The PDK used here is ASAP7 with modified .lib files: the timing, capacitance and power values were changed, while the .lef, .gds and wire RC files are unchanged. All results below are for the modified .lib, and differ from what the original PDK gives.

**config.mk**
```make
export PLATFORM = asap7
export DESIGN_NAME = elastic_pipe_reg
export DESIGN_NICKNAME = d
export VERILOG_FILES = /design/src/rtl/elastic_pipe_reg.sv
export SDC_FILE = /design/constraint.sdc
export NUM_CORES = 1
export LEC_CHECK = 0
export ABC_AREA = 1
export BUFFER_PORTS_ARGS = -buffer_cell BUFx2_ASAP7_75t_R
export CORE_MARGIN = 2.5
export CORE_UTILIZATION = 60
export CORNER = WC
export DETAILED_ROUTE_END_ITERATION = 8
export HOLD_SLACK_MARGIN = 8.0
export PLACE_DENSITY = 0.87
export SLEW_MARGIN = 20
export SYNTH_ARGS = -nofsm -noshare
export SYNTH_HDL_FRONTEND = slang
export SYNTH_SLANG_ARGS = --single-unit
export WC_NLDM_LIB_FILES = /design/modified/asap7sc7p5t_AO_RVT_SS_nldm_211120.lib /design/modified/asap7sc7p5t_INVBUF_RVT_SS_nldm_220122.lib /design/modified/asap7sc7p5t_OA_RVT_SS_nldm_211120.lib /design/modified/asap7sc7p5t_SIMPLE_RVT_SS_nldm_211120.lib /design/modified/asap7sc7p5t_SEQ_RVT_SS_nldm_220123.lib
```
**constraint.sdc**
```tcl
# times in ps, capacitances in fF
create_clock -name CLK -period 390 [get_ports CLK]
set_clock_uncertainty 5 [all_clocks]
set_input_delay 78 -clock CLK [delete_from_list [all_inputs] [get_ports CLK]]
set_output_delay 78 -clock CLK [all_outputs]
set_load 1 [all_outputs]
```
**src/rtl/elastic_pipe_reg.sv**
```systemverilog
// -----------------------------------------------------------------------------
// elastic_pipe_reg
//
// Elastic pipeline stage: a small FIFO of DEPTH entries that decouples an
// upstream valid/ready producer from a downstream valid/ready consumer.
// in_ready depends only on the registered occupancy and out_data comes
// straight from the head entry, so no combinational path crosses the stage
// in either direction. Payloads come out in arrival order, one cycle after
// they are accepted into an empty stage.
//
// Parameters
//   WIDTH  payload width in bits (1..256)
//   DEPTH  number of storage entries (1..8, any value, not only powers of 2)
//   CW     occupancy counter width
//
// Ports
//   CLK        clock, all state updates on the rising edge
//   RST        synchronous active-high reset (wins over flush)
//   flush      drop every stored entry and any payload offered this cycle
//   in_valid   upstream offers in_data
//   in_data    upstream payload
//   in_ready   stage can accept a payload this cycle (count < DEPTH)
//   out_valid  out_data holds a valid payload (count != 0)
//   out_data   oldest stored payload, forced to 0 while empty
//   out_ready  downstream accepts out_data
//   count      number of stored entries (0..DEPTH)
// -----------------------------------------------------------------------------
module elastic_pipe_reg #(
   parameter int WIDTH = 32,
   parameter int DEPTH = 2,
   parameter int CW    = $clog2(DEPTH + 1)
) (
   input  logic             CLK,
   input  logic             RST,
   input  logic             flush,
   input  logic             in_valid,
   input  logic [WIDTH-1:0] in_data,
   output logic             in_ready,
   output logic             out_valid,
   output logic [WIDTH-1:0] out_data,
   input  logic             out_ready,
   output logic [CW-1:0]    count
);

   // A single-entry stage still needs a 1-bit pointer to keep the types legal.
   localparam int PW    = (DEPTH > 1) ? $clog2(DEPTH) : 1;
   // Storage is sized to the full pointer range so every pointer value indexes
   // a real slot; slots at DEPTH and above are never written or read.
   localparam int SLOTS = 1 << PW;

   logic [WIDTH-1:0] mem [SLOTS];
   logic [PW-1:0]    rd_ptr;
   logic [PW-1:0]    wr_ptr;
   logic [CW-1:0]    cnt;
   logic             push;
   logic             pop;

   // Pointer advance with explicit wrap at DEPTH-1 so non-power-of-two
   // depths cycle through exactly DEPTH slots.
   function automatic logic [PW-1:0] ptr_inc(input logic [PW-1:0] p);
      if (p == PW'(DEPTH - 1)) begin
         return '0;
      end
      return p + PW'(1);
   endfunction

   // Handshake decode: both sides look only at registered occupancy, so a
   // pop on a full cycle cannot open the input in the same cycle.
   assign in_ready  = (cnt < CW'(DEPTH));
   assign out_valid = (cnt != '0);
   assign push      = in_valid  & in_ready  & ~flush & ~RST;
   assign pop       = out_valid & out_ready & ~flush & ~RST;

   // Control stage: pointers and occupancy; reset dominates flush.
   always_ff @(posedge CLK) begin
      if (RST || flush) begin
         rd_ptr <= '0;
         wr_ptr <= '0;
         cnt    <= '0;
      end else begin
         if (push) begin
            wr_ptr <= ptr_inc(wr_ptr);
         end
         if (pop) begin
            rd_ptr <= ptr_inc(rd_ptr);
         end
         case ({push, pop})
            2'b10:   cnt <= cnt + CW'(1);
            2'b01:   cnt <= cnt - CW'(1);
            default: cnt <= cnt;
         endcase
      end
   end

   // Data stage: payload storage carries no reset; an empty stage masks it.
   always_ff @(posedge CLK) begin
      if (push) begin
         mem[wr_ptr] <= in_data;
      end
   end

   assign out_data = out_valid ? mem[rd_ptr] : '0;
   assign count    = cnt;

endmodule

```
**asap7_excerpts/config.mk**
```make
# From asap7/config.mk (excerpt)
# The design's config.mk overrides what is set with ?=.
export DONT_USE_CELLS          = *x1p*_ASAP7* *xp*_ASAP7*
export DONT_USE_CELLS          += SDF* ICG*
export IO_PLACER_H             ?= M4
export IO_PLACER_V             ?= M5
export MIN_ROUTING_LAYER       ?= M2
export MIN_CLK_ROUTING_LAYER   ?= M4
export MAX_ROUTING_LAYER       ?= M7
```
**asap7_excerpts/tech.lef**
```lef
# From asap7/lef/asap7_tech_1x_201209.lef (excerpt)
LAYER M1
  TYPE ROUTING ;
  DIRECTION VERTICAL ;
  PITCH 0.036 ;
  WIDTH 0.018 ;
END M1
LAYER M2
  TYPE ROUTING ;
  DIRECTION HORIZONTAL ;
  WIDTH 0.018 ;
  PITCH 0.045 0.036 ;
END M2
LAYER M3
  TYPE ROUTING ;
  DIRECTION VERTICAL ;
  PITCH 0.036 ;
  WIDTH 0.018 ;
END M3
LAYER M4
  TYPE ROUTING ;
  DIRECTION HORIZONTAL ;
  PITCH 0.048 ;
  WIDTH 0.024 ;
END M4
LAYER M5
  TYPE ROUTING ;
  DIRECTION VERTICAL ;
  PITCH 0.048 ;
  WIDTH 0.024 ;
END M5
LAYER M6
  TYPE ROUTING ;
  DIRECTION HORIZONTAL ;
  PITCH 0.064 ;
  WIDTH 0.032 ;
END M6
LAYER M7
  TYPE ROUTING ;
  DIRECTION VERTICAL ;
  PITCH 0.064 ;
  WIDTH 0.032 ;
  TYPE ROUTING ;
  DIRECTION VERTICAL ;
END M7
# From asap7/lef/asap7sc7p5t_28_R_1x_220121a.lef (excerpt)
SITE asap7sc7p5t
  CLASS CORE ;
  SIZE 0.054 BY 0.270 ;
END asap7sc7p5t
```
**asap7_excerpts/setRC.tcl**
```tcl
# From asap7/setRC.tcl (excerpt)
# kohm/um and fF/um, for estimates until the routed wires are extracted.
set_layer_rc -layer M2 -resistance 4.62311E-02 -capacitance 1.84542E-01
set_layer_rc -layer M3 -resistance 3.63251E-02 -capacitance 1.53955E-01
set_layer_rc -layer M4 -resistance 2.03083E-02 -capacitance 1.89434E-01
set_layer_rc -layer M5 -resistance 1.93005E-02 -capacitance 1.71593E-01
set_layer_rc -layer M6 -resistance 1.18619E-02 -capacitance 1.76146E-01
set_layer_rc -layer M7 -resistance 1.25311E-02 -capacitance 1.47030E-01
set_wire_rc -signal -resistance 3.23151E-02 -capacitance 1.73323E-01
set_wire_rc -clock -resistance 5.13971E-02 -capacitance 1.44549E-01
```
**asap7_excerpts/modified/cells.lib**
```liberty
/* modified .lib (not the original values) */
/* Excerpt of the modified library that the flow read. Cells: for some kinds of gate, the type with
   the most instances after synthesis of run 1. Some cells of the worst setup path after layout of
   run 1 are included. Some of that path's arcs have their delay table, with only the index points
   near the path's slews and loads. Further tables are examples, with their first few index points
   only. All files have the units and conditions of the first. Other cells, attributes and tables
   are omitted. */
/* /design/modified/asap7sc7p5t_AO_RVT_SS_nldm_211120.lib (modified) */
library (asap7sc7p5t_AO_RVT_SS_nldm_211120) {
  delay_model : table_lookup;
  capacitive_load_unit (1,ff);
  leakage_power_unit : "1pW";
  time_unit : "1ps";
  voltage_unit : "1V";
  input_threshold_pct_fall : 50;
  input_threshold_pct_rise : 50;
  nom_voltage : 0.63;
  output_threshold_pct_fall : 50;
  output_threshold_pct_rise : 50;
  slew_lower_threshold_pct_fall : 10;
  slew_lower_threshold_pct_rise : 10;
  slew_upper_threshold_pct_fall : 90;
  slew_upper_threshold_pct_rise : 90;
  lu_table_template (delay_template_7x7_x1) {
    variable_1 : input_net_transition;
    variable_2 : total_output_net_capacitance;
  }
  power_lut_template (power_template_7x7_x1) {
    variable_1 : input_transition_time;
    variable_2 : total_output_net_capacitance;
  }
  cell (AOI21x1_ASAP7_75t_R) {
    area : 0.11664;
    leakage_power () {
      value : 1645.98;
    }
    pin (Y) {
      direction : output;
      function : "(!A1 * !B) + (!A2 * !B)";
      timing () {
        related_pin : "A1";
        timing_sense : negative_unate;
        timing_type : combinational;
        cell_rise (delay_template_7x7_x1) {
          index_1 ("5, 10");
          index_2 ("0.36, 0.72");
          values ( \
            "8.3107, 10.0069", \
            "9.13105, 10.8396" \
          );
        }
      }
      internal_power () {
        related_pin : "B";
        when : "(!A1 * !A2)";
        rise_power (power_template_7x7_x1) {
          index_1 ("5, 10, 20");
          index_2 ("0.36, 0.72, 1.44");
          values ( \
            "0.198645, 0.201078, 0.203444", \
            "0.195222, 0.196512, 0.19986", \
            "0.191271, 0.192541, 0.19402" \
          );
        }
      }
    }
    pin (A1) {
      direction : input;
      capacitance : 1.03974;
    }
    pin (A2) {
      direction : input;
      capacitance : 0.894206;
    }
    pin (B) {
      direction : input;
      capacitance : 1.07701;
    }
  }
}
/* /design/modified/asap7sc7p5t_INVBUF_RVT_SS_nldm_220122.lib (modified) */
library (asap7sc7p5t_INVBUF_RVT_SS_nldm_211120) {
  lu_table_template (delay_template_7x7_x1) {
    variable_1 : input_net_transition;
    variable_2 : total_output_net_capacitance;
  }
  cell (BUFx16f_ASAP7_75t_R) {
    area : 0.32076;
    pin (Y) {
      direction : output;
      function : "A";
      timing () {
        related_pin : "A";
        timing_sense : positive_unate;
        timing_type : combinational;
        cell_fall (delay_template_7x7_x1) {
          index_1 ("40, 80");
          index_2 ("11.52, 23.04");
          values ( \
            "40.5789, 45.3997", \
            "51.7214, 56.8006" \
          );
        }
      }
    }
    pin (A) {
      direction : input;
      capacitance : 1.87153;
    }
  }
  cell (BUFx2_ASAP7_75t_R) {
    area : 0.0729;
    leakage_power () {
      value : 1829.32;
    }
    pin (Y) {
      direction : output;
      function : "A";
    }
    pin (A) {
      direction : input;
      capacitance : 0.43559;
    }
  }
  cell (INVx1_ASAP7_75t_R) {
    area : 0.04374;
    leakage_power () {
      value : 700.086;
    }
    pin (Y) {
      direction : output;
      function : "!A";
      timing () {
        related_pin : "A";
        timing_sense : negative_unate;
        timing_type : combinational;
        cell_rise (delay_template_7x7_x1) {
          index_1 ("5, 10, 20");
          index_2 ("0.72, 1.44, 2.88");
          values ( \
            "8.74371, 12.8685, 21.0133", \
            "10.3008, 14.4541, 22.6082", \
            "13.3848, 17.6253, 25.7977" \
          );
        }
      }
    }
    pin (A) {
      direction : input;
      capacitance : 0.4688;
    }
  }
}
/* /design/modified/asap7sc7p5t_OA_RVT_SS_nldm_211120.lib (modified) */
library (asap7sc7p5t_OA_RVT_SS_nldm_211120) {
  lu_table_template (delay_template_7x7_x1) {
    variable_1 : input_net_transition;
    variable_2 : total_output_net_capacitance;
  }
  cell (OAI21x1_ASAP7_75t_R) {
    area : 0.11664;
    leakage_power () {
      value : 2291.05;
    }
    pin (Y) {
      direction : output;
      function : "(!A1 * !A2) + (!B)";
      timing () {
        related_pin : "A1";
        timing_sense : negative_unate;
        timing_type : combinational;
        cell_rise (delay_template_7x7_x1) {
          index_1 ("5, 10");
          index_2 ("0.72, 1.44");
          values ( \
            "18.5879, 24.3396", \
            "20.3232, 26.0476" \
          );
        }
      }
    }
    pin (A1) {
      direction : input;
      capacitance : 0.760898;
    }
    pin (A2) {
      direction : input;
      capacitance : 0.647032;
    }
    pin (B) {
      direction : input;
      capacitance : 0.863994;
    }
  }
}
/* /design/modified/asap7sc7p5t_SIMPLE_RVT_SS_nldm_211120.lib (modified) */
library (asap7sc7p5t_SIMPLE_RVT_SS_nldm_211120) {
  lu_table_template (delay_template_7x7_x1) {
    variable_1 : input_net_transition;
    variable_2 : total_output_net_capacitance;
  }
  power_lut_template (power_template_7x7_x1) {
    variable_1 : input_transition_time;
    variable_2 : total_output_net_capacitance;
  }
  cell (AND3x1_ASAP7_75t_R) {
    area : 0.08748;
    leakage_power () {
      value : 1809.36;
    }
    pin (Y) {
      direction : output;
      function : "(A * B * C)";
      timing () {
        related_pin : "C";
        timing_sense : positive_unate;
        timing_type : combinational;
        cell_rise (delay_template_7x7_x1) {
          index_1 ("10, 20");
          index_2 ("0.72, 1.44");
          values ( \
            "43.1637, 50.3586", \
            "45.6992, 52.8608" \
          );
        }
      }
    }
    pin (A) {
      direction : input;
      capacitance : 0.554155;
    }
    pin (B) {
      direction : input;
      capacitance : 0.516244;
    }
    pin (C) {
      direction : input;
      capacitance : 0.515446;
    }
  }
  cell (NAND2x1_ASAP7_75t_R) {
    area : 0.08748;
    leakage_power () {
      value : 1580.85;
    }
    pin (Y) {
      direction : output;
      function : "(!A) + (!B)";
      timing () {
        related_pin : "B";
        timing_sense : negative_unate;
        timing_type : combinational;
        cell_rise (delay_template_7x7_x1) {
          index_1 ("20, 40");
          index_2 ("0.72, 1.44");
          values ( \
            "11.9326, 15.1774", \
            "15.7117, 19.9836" \
          );
        }
      }
      internal_power () {
        related_pin : "B";
        rise_power (power_template_7x7_x1) {
          index_1 ("5, 10");
          index_2 ("0.72, 1.44");
          values ( \
            "0.182704, 0.188419", \
            "0.1752, 0.182356" \
          );
        }
      }
    }
    pin (A) {
      direction : input;
      capacitance : 0.934148;
    }
    pin (B) {
      direction : input;
      capacitance : 0.933688;
    }
  }
  cell (NOR2x1_ASAP7_75t_R) {
    area : 0.08748;
    leakage_power () {
      value : 1866.49;
    }
    pin (Y) {
      direction : output;
      function : "(!A * !B)";
      timing () {
        related_pin : "A";
        timing_sense : negative_unate;
        timing_type : combinational;
        cell_rise (delay_template_7x7_x1) {
          index_1 ("5, 10, 20");
          index_2 ("0.72, 1.44, 2.88");
          values ( \
            "15.6181, 20.8262, 31.1287", \
            "17.446, 22.6928, 33.0376", \
            "20.6105, 25.8964, 36.3042" \
          );
        }
      }
    }
    pin (A) {
      direction : input;
      capacitance : 0.761566;
    }
    pin (B) {
      direction : input;
      capacitance : 0.77408;
    }
  }
}
/* /design/modified/asap7sc7p5t_SEQ_RVT_SS_nldm_220123.lib (modified) */
library (asap7sc7p5t_SEQ_RVT_SS_nldm_220123) {
  lu_table_template (delay_template_7x7) {
    variable_1 : input_net_transition;
    variable_2 : total_output_net_capacitance;
  }
  power_lut_template (passive_power_template_7x1) {
    variable_1 : input_transition_time;
  }
  cell (DFFHQNx1_ASAP7_75t_R) {
    area : 0.2916;
    leakage_power () {
      value : 2896.38;
    }
    pin (QN) {
      direction : output;
      function : "IQN";
    }
    pin (CLK) {
      direction : input;
      capacitance : 0.410907;
      internal_power () {
        when : "(!D * !QN)";
        fall_power (passive_power_template_7x1) {
          index_1 ("5, 10, 20");
          values ( \
            "0.379094, 0.377327, 0.373886" \
          );
        }
      }
    }
    pin (D) {
      direction : input;
      capacitance : 0.482748;
    }
    ff (IQN,IQNN) {
      clocked_on : "CLK";
      next_state : "!D";
    }
  }
  cell (DFFHQNx2_ASAP7_75t_R) {
    area : 0.30618;
    pin (QN) {
      direction : output;
      function : "IQN";
      timing () {
        related_pin : "CLK";
        timing_sense : non_unate;
        timing_type : rising_edge;
        cell_fall (delay_template_7x7) {
          index_1 ("20, 40, 80");
          index_2 ("2.88, 5.76, 11.52");
          values ( \
            "65.6134, 75.0784, 88.599", \
            "70.0288, 79.4912, 93.015", \
            "76.8602, 86.3219, 99.8464" \
          );
        }
      }
    }
    pin (CLK) {
      direction : input;
      capacitance : 0.412316;
    }
    pin (D) {
      direction : input;
      capacitance : 0.483074;
    }
    ff (IQN,IQNN) {
      clocked_on : "CLK";
      next_state : "!D";
    }
  }
}
```
(results with the modified .lib)
* Cells and area after synthesis of run 1, for the excerpt's cell types
Cells by type:
- NAND2x1 | number 71, area 6.211 µm²
- DFFHQNx1 | number 69, area 20.120 µm²
- AOI21x1 | number 66, area 7.698 µm²
- NOR2x1 | number 65, area 5.686 µm²
- AND3x1 | number 32, area 2.799 µm²
- BUFx2 | number 13, area 0.948 µm²
- INVx1 | number 11, area 0.481 µm²
- OAI21x1 | number 1, area 0.117 µm²
- types not in the excerpt (8) | number 21, area 2.697 µm²
- total | number 349, area 46.758 µm²

* Cell delays on the worst setup path of the routed design of run 1
Loads are pin plus wire capacitance. Wire resistance can move a delay away from a plain table lookup.
Launch: kind flip-flop to output port, clock arrival at the launching flip-flop 83.2 ps
Arcs:
- DFFHQNx2 | pins CLK -> QN, transitions rise -> fall, input wire delay 0.0 ps, slew at the input 42.7 ps, output load 7.85 fF, cell delay 84.6 ps, output arrival 167.8 ps
- BUFx16f | pins A -> Y, transitions fall -> fall, input wire delay 0.4 ps, slew at the input 49.3 ps, output load 19.08 fF, cell delay 44.4 ps, output arrival 212.6 ps
- NAND2x1 | pins B -> Y, transitions fall -> rise, input wire delay 6.6 ps, slew at the input 32.0 ps, output load 0.59 fF, cell delay 13.5 ps, output arrival 232.6 ps
- AND3x1 | pins C -> Y, transitions rise -> rise, input wire delay 0.0 ps, slew at the input 15.6 ps, output load 0.74 fF, cell delay 44.8 ps, output arrival 277.4 ps
- BUFx3 | pins A -> Y, transitions rise -> rise, input wire delay 0.1 ps, slew at the input 25.1 ps, output load 1.40 fF, cell delay 27.3 ps, output arrival 304.7 ps
End of the path: arrival time 305.0 ps, data required time 307.0 ps, setup slack 2.0 ps

(results with the modified .lib)
==> results of run 1 <==
[per-layer routing]
layer	vias up	global-route usage (%)
M6	0	0
M2	1579	11.3
M1	1278	-
M4	39	3.45
M7	-	0
M5	0	2.04
M3	144	11.2
[power groups by stage]
stage,logic [mW],clock network [mW],registers (mW)
3_5_place_dp,0.0521,0,0.214
2_1_floorplan,0.0410,0,0.211
3_3_place_gp,0.0504,0,0.213
5_1_grt,0.0567,0.0832,0.210
4_1_cts,0.0524,0.0779,0.208
6_report,0.0529,0.0776,0.208
[critical path, delay by kind of cell (launching register included)]
family / cells / cell delay [ps]
buffers and inverters: 2 / 72
flip-flops: 1 / 85
AND/OR/NAND/NOR: 2 / 58
[final cells by class]
cell class | count | area (um2)
clock inverter | 1 | 0.0729
tap | 62 | 1.81
fill | 394 | 17.2
multi-input combinational | 246 | 24.1
sequential | 69 | 20.1
inverter | 11 | 0.583
clock buffer | 15 | 1.18
timing repair buffer | 89 | 8.14
[cell usage after synthesis, drive strengths merged]
library cell	number	share of area (%)
NAND2	74	14
DFFHQN	69	43
AOI21	66	16
NOR2	66	12
AND3	32	6.0
BUF	23	4.5
INV	11	1.0
AO21	3	0.56
NAND3	3	1.0
AOI221	1	0.44
OAI21	1	0.25
[per-stage QoR]
step	worst slack, ps	area [um2]
5_1_grt	-10.3	56.0
4_1_cts	0.514	55.1
3_5_place_dp	46.1	53.1
3_3_place_gp	54.0	53.1
6_report	2.00	56.0
2_1_floorplan	87.7	46.8
[flip-flops by register name, summed over array words and instances, names as in the netlist, named ones only]
name	flops
rd_ptr	1
mem	64
wr_ptr	1
count	2
[cells by family after synthesis]
logic type | synth area share (%)
and+or+nand+nor | 33.7
buffers and inverters | 5.55
DFF | 43.0
AOI/OAI and AO/OA | 17.7
[how the worst max path moves through the flow]
stage                           to  slack (ps)                  start
2_1_floorplan          out_data[1]          88  count[1]$_SDFFE_PP0P_
3_3_place_gp   mem[1][4]$_DFFE_PP_          54                  flush
3_5_place_dp   mem[0][1]$_DFFE_PP_          46                  flush
4_1_cts               out_data[28]         0.5                   flop
5_1_grt                out_data[0]         -10                   flop
6_report               out_data[9]           2                   flop
[repair_timing]
item	4_1_cts	5_1_grt
endpoints found under the hold margin	0	1
hold buffers	0	1
cloned	0	1
gates resized for setup	13	33
setup buffers	3	1
setup endpoints to repair	32	32
pin swaps	0	3
==> flow_metrics.py, run 1 <==
metrics = {
    "timing": {
        "finalCriticalPeriod_ps": 388,
        "rsz0062_at_grt": "yes",
        "relSlewSlack_pct": 71.4,
        "fin_tns_setup_ps": 0,
        "finalSetupViolCount": 0,
        "hold_ws_ps": 22.1,
        "clock.fmax_mhz": 2580,
        "tightest_slew_ps": 91.5,
        "hold_viol": 0,
        "maxSlewViolCount": 0,
        "fin_crit_sh_pct": 99.5,
    },
    "cells_and_area": {
        "antennaDiodeCount": 0,
        "drive_gt1_share_pct": 26.0,
        "layout_commonest_cell": "NAND2x1",
        "nets": 463,
        "stdcell_count": 493,
        "layout_common_cells": "NAND2x1 (70), DFFHQNx1 (68), AOI21x1 (66), NOR2x1 (65), BUFx2 (57)",
        "syn_to_final_growth_pct": 19.8,
        "final_util_pct": 76.5,
    },
    "die": {
        "die_h_um": 13.8,
        "die_w_um": 13.8,
        "dieArea_um2": 191,
        "start_util_pct": 63.9,
        "core_region_area_um2": 73.2,
        "ioPinCount": 73,
        "rows": 31,
    },
    "synthesis": {
        "syn_nets": 386,
        "ys_types": 16,
        "yosysSeqAreaShare_pct": 43.0,
        "yosys_register_bits": 69,
        "yosys_warnings": 1,
        "netlist_area_um2": 46.8,
        "syn_area_per_cell_um2": 0.134,
        "syn_inst": 349,
    },
    "global_routing": {
        "track_usage_pct": 5.73,
        "grt_remaining_overflow": 0,
        "grt_pass1_vias": 3037,
        "grt_pass1_wl_um": 1440,
        "grt_max_degree": 35,
    },
    "power": {
        "sw_frac_of_total_pct": 29.5,
        "switchingPower_mw": 0.0996,
        "power.total_mw": 0.338,
        "ir_drop_uv": 1710,
        "p_int_mw": 0.238,
        "power_density_nw_per_um2": 6040,
        "comb_power_share_pct": 15.6,
        "p_seq_share_pct": 61.4,
        "clkPwrFrac_pct": 23.0,
        "p_leak_nw": 762,
    },
    "routing": {
        "dr.first_iter.drc_count": 69,
        "wl_m2_um": 331,
        "highest_layer": "M5",
        "detailroute.wirelength.m4_um": 104,
        "via_per_inst": 6.17,
        "wl_per_cell_um": 1.83,
        "drc": 0,
        "wl_m3_um": 431,
        "antenna_left": 0,
        "num_vias": 3040,
        "drt-total-wl_um": 903,
        "first_pass_iters": 2,
    },
    "place": {
        "place.gp.congestion": 0.524,
        "hpwl_um": 686,
        "numPlacedInstances": 471,
        "portBuffers": 72,
    },
    "worst_setup_path": {
        "startpoint_type": "flop",
        "r2r_end": "mem[0][21]$_DFFE_PP_",
        "worst_ep_required_time_ps": 307,
        "r2r_cells": 7,
        "cp.arrival_ps": 305,
        "rrSetupSlack_ps": 70,
        "crit_chain": "BUFx16f, NAND2x1, AND3x1, BUFx3",
        "r2r_start": "count[1]$_SDFFE_PP0P_",
        "cp_slowest_stage_delay_ps": 85,
        "critPathMaxFanout": 16,
        "critPathSlowestCell": "DFFHQNx2",
        "end_kind": "output pin",
        "critPathKind": "flop to output pin",
    },
    "clock_tree": {
        "cts_buffers": 9,
        "clk_pin_slew_ps": 44,
        "insertion_delay_ps": 84,
        "clockRootBuffer": "BUFx2",
        "cts_tree": "built",
        "cts_sinks": 69,
        "cts_htree_levels": 3,
        "clockBufferDepth": 2,
    },
    "min_path": {
        "min_to": "mem[0][9]$_DFFE_PP_",
        "hp-start": "in_data[9]",
        "hold_depth": 3,
        "hold_class": "input port to flop",
    },
    "status": {
        "outcome": "finished, final reports clean",
    },
    "run": {
        "max_cap_violations": 0,
    },
}
Note: power is estimated with default switching activity, not from simulation.
==> inputs of run 2 (changes only) <==
--- a/config.mk
+++ b/config.mk
@@ -12,7 +12,7 @@
 export CORNER = WC
 export DETAILED_ROUTE_END_ITERATION = 8
 export HOLD_SLACK_MARGIN = 8.0
-export PLACE_DENSITY = 0.87
+export PLACE_DENSITY_LB_ADDON = 0.05
 export SLEW_MARGIN = 20
 export SYNTH_ARGS = -nofsm -noshare
 export SYNTH_HDL_FRONTEND = slang
(results with the modified .lib)
==> flow_metrics.py, run 2 (same netlist as run 1, synthesis figures left out) <==
metrics = {
    "status": {
        "outcome": "finished, final reports clean",
    },
    "die": {
        "dieArea_um2": 191,
        "start_util_pct": 63.9,
        "core_region_area_um2": 73.2,
        "ioPinCount": 73,
        "die_w_um": 13.8,
        "rows": 31,
        "die_h_um": 13.8,
    },
    "place": {
        "pre_cts_ws_ps": 50.0,
        "hpwl_um": 661,
        "portBuffers": 72,
        "place.gp.congestion": 0.520,
        "numPlacedInstances": 471,
    },
    "timing": {
        "relSlewSlack_pct": 71.2,
        "setup_slack_ps": 4.86,
        "maxSlewViolCount": 0,
        "rsz0062_at_grt": "yes",
        "fin_crit_sh_pct": 98.8,
        "finalSetupViolCount": 0,
        "clock.fmax_mhz": 2600,
        "tightest_slew_ps": 92.0,
        "hold_viol": 0,
        "hold_ws_ps": 19.8,
        "finalCriticalPeriod_ps": 385,
    },
    "routing": {
        "drt-total-wl_um": 854,
        "via_per_inst": 6.16,
        "num_vias": 3025,
        "dr.first_iter.drc_count": 50,
        "wl_per_cell_um": 1.74,
        "antenna_left": 0,
        "drc": 0,
        "first_pass_iters": 4,
    },
    "worst_setup_path": {
        "r2r_start": "count[1]$_SDFFE_PP0P_",
        "worst_ep_required_time_ps": 307,
        "end_kind": "output pin",
        "cp_num_buf_inv": 2,
        "startpoint_type": "flop",
        "critPathMaxFanout": 32,
        "critPathTopFamily": "flip-flops",
        "rrSetupSlack_ps": 77,
        "r2r_end": "mem[1][16]$_DFFE_PP_",
        "critPathSlowestCell": "DFFHQNx2",
        "cp.arrival_ps": 302,
        "critPathKind": "flop to output pin",
        "crit_chain": "BUFx12f, NAND2x1, AND3x1, BUFx2",
        "cp_slowest_stage_delay_ps": 75,
        "r2r_cells": 7,
    },
    "cells_and_area": {
        "final_util_pct": 75.5,
        "largest_register": "mem",
        "layout_commonest_cell": "BUFx2",
        "antennaDiodeCount": 0,
        "nets": 461,
        "largest_reg_flops": 64,
        "layout_common_cells": "BUFx2 (83), NAND2x1 (71), DFFHQNx1 (68), AOI21x1 (66), NOR2x1 (65)",
        "stdcell_count": 491,
        "drive_gt1_share_pct": 25.4,
        "syn_to_final_growth_pct": 18.3,
    },
    "global_routing": {
        "grt_pass1_wl_um": 1400,
        "grt_pass1_vias": 2982,
        "grt_remaining_overflow": 0,
        "track_usage_pct": 5.62,
        "grt_max_degree": 37,
    },
    "clock_tree": {
        "clockRootBuffer": "BUFx2",
        "cts_sinks": 69,
        "cts_htree_levels": 3,
        "cts_buffers": 9,
        "cts_tree": "built",
        "insertion_delay_ps": 84,
        "clockBufferDepth": 2,
        "clk_pin_slew_ps": 49,
    },
    "min_path": {
        "min_to": "mem[0][26]$_DFFE_PP_",
        "hold_depth": 3,
        "hp-start": "in_data[26]",
        "hold_class": "input port to flop",
    },
    "power": {
        "power.total_mw": 0.339,
        "power_density_nw_per_um2": 6140,
        "p_leak_nw": 722,
        "ir_drop_uv": 1830,
    },
    "run": {
        "max_cap_violations": 0,
    },
}
[run 2: final cells by class]
type / count / area [um2]
Clock buffer: 12 / 0.962
Timing Repair Buffer: 87 / 7.51
Multi-Input combinational cell: 246 / 24.0
Tap cell: 62 / 1.81
Sequential cell: 69 / 20.1
Inverter: 11 / 0.539
Clock inverter: 4 / 0.321
Fill cell: 393 / 17.9
[run 2: power breakdown]
part | switching (mW) | total (mW) | internal [mW]
Combinational | 0.0225 | 0.0521 | 0.0290
Clock | 0.0529 | 0.0802 | 0.0273
Sequential | 0.0268 | 0.207 | 0.180
[run 2: worst reg2reg max path, stage by stage (launching register included)]
cell and delay [ps]:
DFFHQNx1 58, BUFx3 38, NAND2x2 24, NOR2x2 37
NAND2x2 19, BUFx6f 54, NOR2x1 46, AOI21x1 16
[run 2: what timing repair did]
| action | CTS | global route |
|---|---|---|
| endpoints found under the hold margin | 0 | 1 |
| endpoints found under the setup margin | 32 | 32 |
| gates resized for setup | 13 | 5 |
| hold buffers | 0 | 1 |
| cloned | 1 | 0 |
| setup buffers | 2 | 0 |
[run 2: worst max path at each step]
stage,start,to,cells after the start
after floorplan,count[1]$_SDFFE_PP0P_,out_data[1],4
after global placement,flush,mem[1][16]$_DFFE_PP_,8
after detailed placement,flush,mem[1][16]$_DFFE_PP_,8
after CTS,flop,out_data[9],4
after global routing,flop,out_data[3],4
final,flop,out_data[9],4
[run 2: metrics by stage]
step / TNS (ps) / cell area [um2]
4_1_cts: 0 / 55.0
3_5_place_dp: 0 / 53.1
6_report: 0 / 55.3
5_1_grt: -175 / 55.3
2_1_floorplan: 0 / 46.8
3_3_place_gp: 0 / 53.1
[run 2: metal layers]
metal	GRT usage, %	share of wire [%]	vias to the layer above	wire [um]
M1	-	-	1274	-
M3	9.73	43	136	363
M4	3.00	11	51	91
M2	11.5	38	1564	327
M5	3.58	8.3	0	71
M6	0	0	0	0
M7	0	0	-	0
==> inputs of run 3 (changes only) <==
--- a/config.mk
+++ b/config.mk
@@ -12,6 +12,7 @@
 export CORNER = WC
 export DETAILED_ROUTE_END_ITERATION = 8
 export HOLD_SLACK_MARGIN = 8.0
+export MAX_ROUTING_LAYER = M5
 export PLACE_DENSITY_LB_ADDON = 0.05
 export SLEW_MARGIN = 20
 export SYNTH_ARGS = -nofsm -noshare
(results with the modified .lib)
==> flow_metrics.py, run 3 (same netlist as run 1, synthesis figures left out) <==
metrics = {
    "status": {
        "outcome": "finished, violations left",
        "violations": "negative setup slack",
    },
    "place": {
        "portBuffers": 72,
        "numPlacedInstances": 471,
        "hpwl_um": 670,
        "place.gp.congestion": 0.542,
        "pre_cts_ws_ps": 49.8,
    },
    "cells_and_area": {
        "antennaDiodeCount": 0,
        "nets": 467,
        "drive_gt1_share_pct": 26.9,
        "largest_register": "mem",
        "final_util_pct": 77.3,
        "stdcell_count": 497,
        "layout_commonest_cell": "NAND2x1",
        "syn_to_final_growth_pct": 21.0,
        "largest_reg_flops": 64,
        "layout_common_cells": "NAND2x1 (69), DFFHQNx1 (68), BUFx2 (67), AOI21x1 (66), NOR2x1 (65)",
    },
    "clock_tree": {
        "clockBufferDepth": 2,
        "cts_htree_levels": 3,
        "insertion_delay_ps": 84,
        "cts_tree": "built",
        "clockRootBuffer": "BUFx2",
        "clk_pin_slew_ps": 49,
        "cts_buffers": 9,
        "cts_sinks": 69,
    },
    "die": {
        "rows": 31,
        "core_region_area_um2": 73.2,
        "die_w_um": 13.8,
        "start_util_pct": 63.9,
        "dieArea_um2": 191,
        "ioPinCount": 73,
        "die_h_um": 13.8,
    },
    "worst_setup_path": {
        "startpoint_type": "flop",
        "cp.arrival_ps": 309,
        "cp_slowest_stage_delay_ps": 83,
        "critPathSlowestCell": "DFFHQNx2",
        "r2r_cells": 7,
        "critPathTopFamily": "buffers and inverters",
        "crit_chain": "BUFx10, NAND2x1, AND3x1, BUFx2",
        "cp_num_buf_inv": 2,
        "end_kind": "output pin",
        "worst_ep_required_time_ps": 307,
        "critPathMaxFanout": 16,
        "cp_num_cells": 4,
        "critPathKind": "flop to output pin",
    },
    "routing": {
        "antenna_left": 0,
        "wl_m2_um": 343,
        "drc": 0,
        "wl_per_cell_um": 1.84,
        "drt-total-wl_um": 916,
        "first_pass_iters": 4,
        "num_vias": 3101,
        "dr.first_iter.drc_count": 52,
        "via_per_inst": 6.24,
        "wl_m3_um": 415,
        "detailroute.wirelength.m4_um": 93,
    },
    "global_routing": {
        "grt_pass1_vias": 2977,
        "grt_max_degree": 37,
        "grt_pass1_wl_um": 1430,
        "grt_remaining_overflow": 0,
        "track_usage_pct": 7.47,
    },
    "timing": {
        "finalSetupViolCount": 5,
        "maxSlewViolCount": 0,
        "fin_crit_sh_pct": 101,
        "rsz0062_at_grt": "yes",
        "setup_slack_ps": -2.00,
        "clock.fmax_mhz": 2550,
        "hold_viol": 0,
        "finalCriticalPeriod_ps": 392,
        "relSlewSlack_pct": 69.3,
        "tightest_slew_ps": 98.2,
    },
    "power": {
        "ir_drop_uv": 1580,
        "power.total_mw": 0.343,
        "power_density_nw_per_um2": 6060,
        "p_leak_nw": 774,
    },
    "min_path": {
        "hold_depth": 3,
        "hold_class": "input port to flop",
    },
    "run": {
        "max_cap_violations": 0,
    },
}
[run 3: per-stage QoR]
stage	hold WS [ps]	setup TNS, ps	area, um2
after floorplan	44.0	0	46.8
after global placement	44.9	0	53.1
after detailed placement	45.4	0	53.1
after CTS	11.2	0	55.3
after global routing	12.5	-379	56.6
final	20.5	-4.03	56.6
[run 3: final timing paths]
path,startpoint,end,slack [ps]
min reg2reg,mem[0][11]$_DFFE_PP_,mem[0][11]$_DFFE_PP_,44
max reg2reg,count[1]$_SDFFE_PP0P_,mem[1][16]$_DFFE_PP_,70
min,in_data[6],mem[0][6]$_DFFE_PP_,20
max,flop,out_data[31],-2
[run 3: final cells by class]
cell class / instances / area [um2]
multi-input combinational: 246 / 24.2
sequential: 69 / 20.1
fill: 394 / 16.6
timing repair buffer: 93 / 8.59
tap: 62 / 1.81
clock buffer: 13 / 1.08
inverter: 11 / 0.554
clock inverter: 3 / 0.262
[run 3: routing by layer]
metal	global-route usage [%]	part of all wire (%)	vias to the layer above
M7	-	0	-
M6	-	0	0
M5	2.95	6.9	0
M4	3.29	10	49
M3	10.6	45	144
M2	11.4	37	1622
M1	-	-	1286
[run 3: worst register-to-register path: stages (launching register included)]
cell and delay, ps:
DFFHQNx1 58, BUFx3 38, NAND2x2 24, NOR2x2 37, NAND2x2 19, BUFx6f 52
NOR2x1 53, AOI21x1 17
[run 3: what timing repair did]
action | in CTS | in global routing
hold buffers | 0 | 1
pin swaps | 0 | 6
setup buffers | 2 | 4
endpoints found under the hold margin | 0 | 1
gates resized for setup | 16 | 25
setup endpoints to repair | 32 | 29
gates cloned | 1 | 2
[run 3: report_power, final]
group	internal, mW	switching [mW]	total (mW)
Sequential	0.180	0.0272	0.208
Combinational	0.0297	0.0230	0.0532
Clock	0.0295	0.0527	0.0822
Total	0.239	0.103	0.343
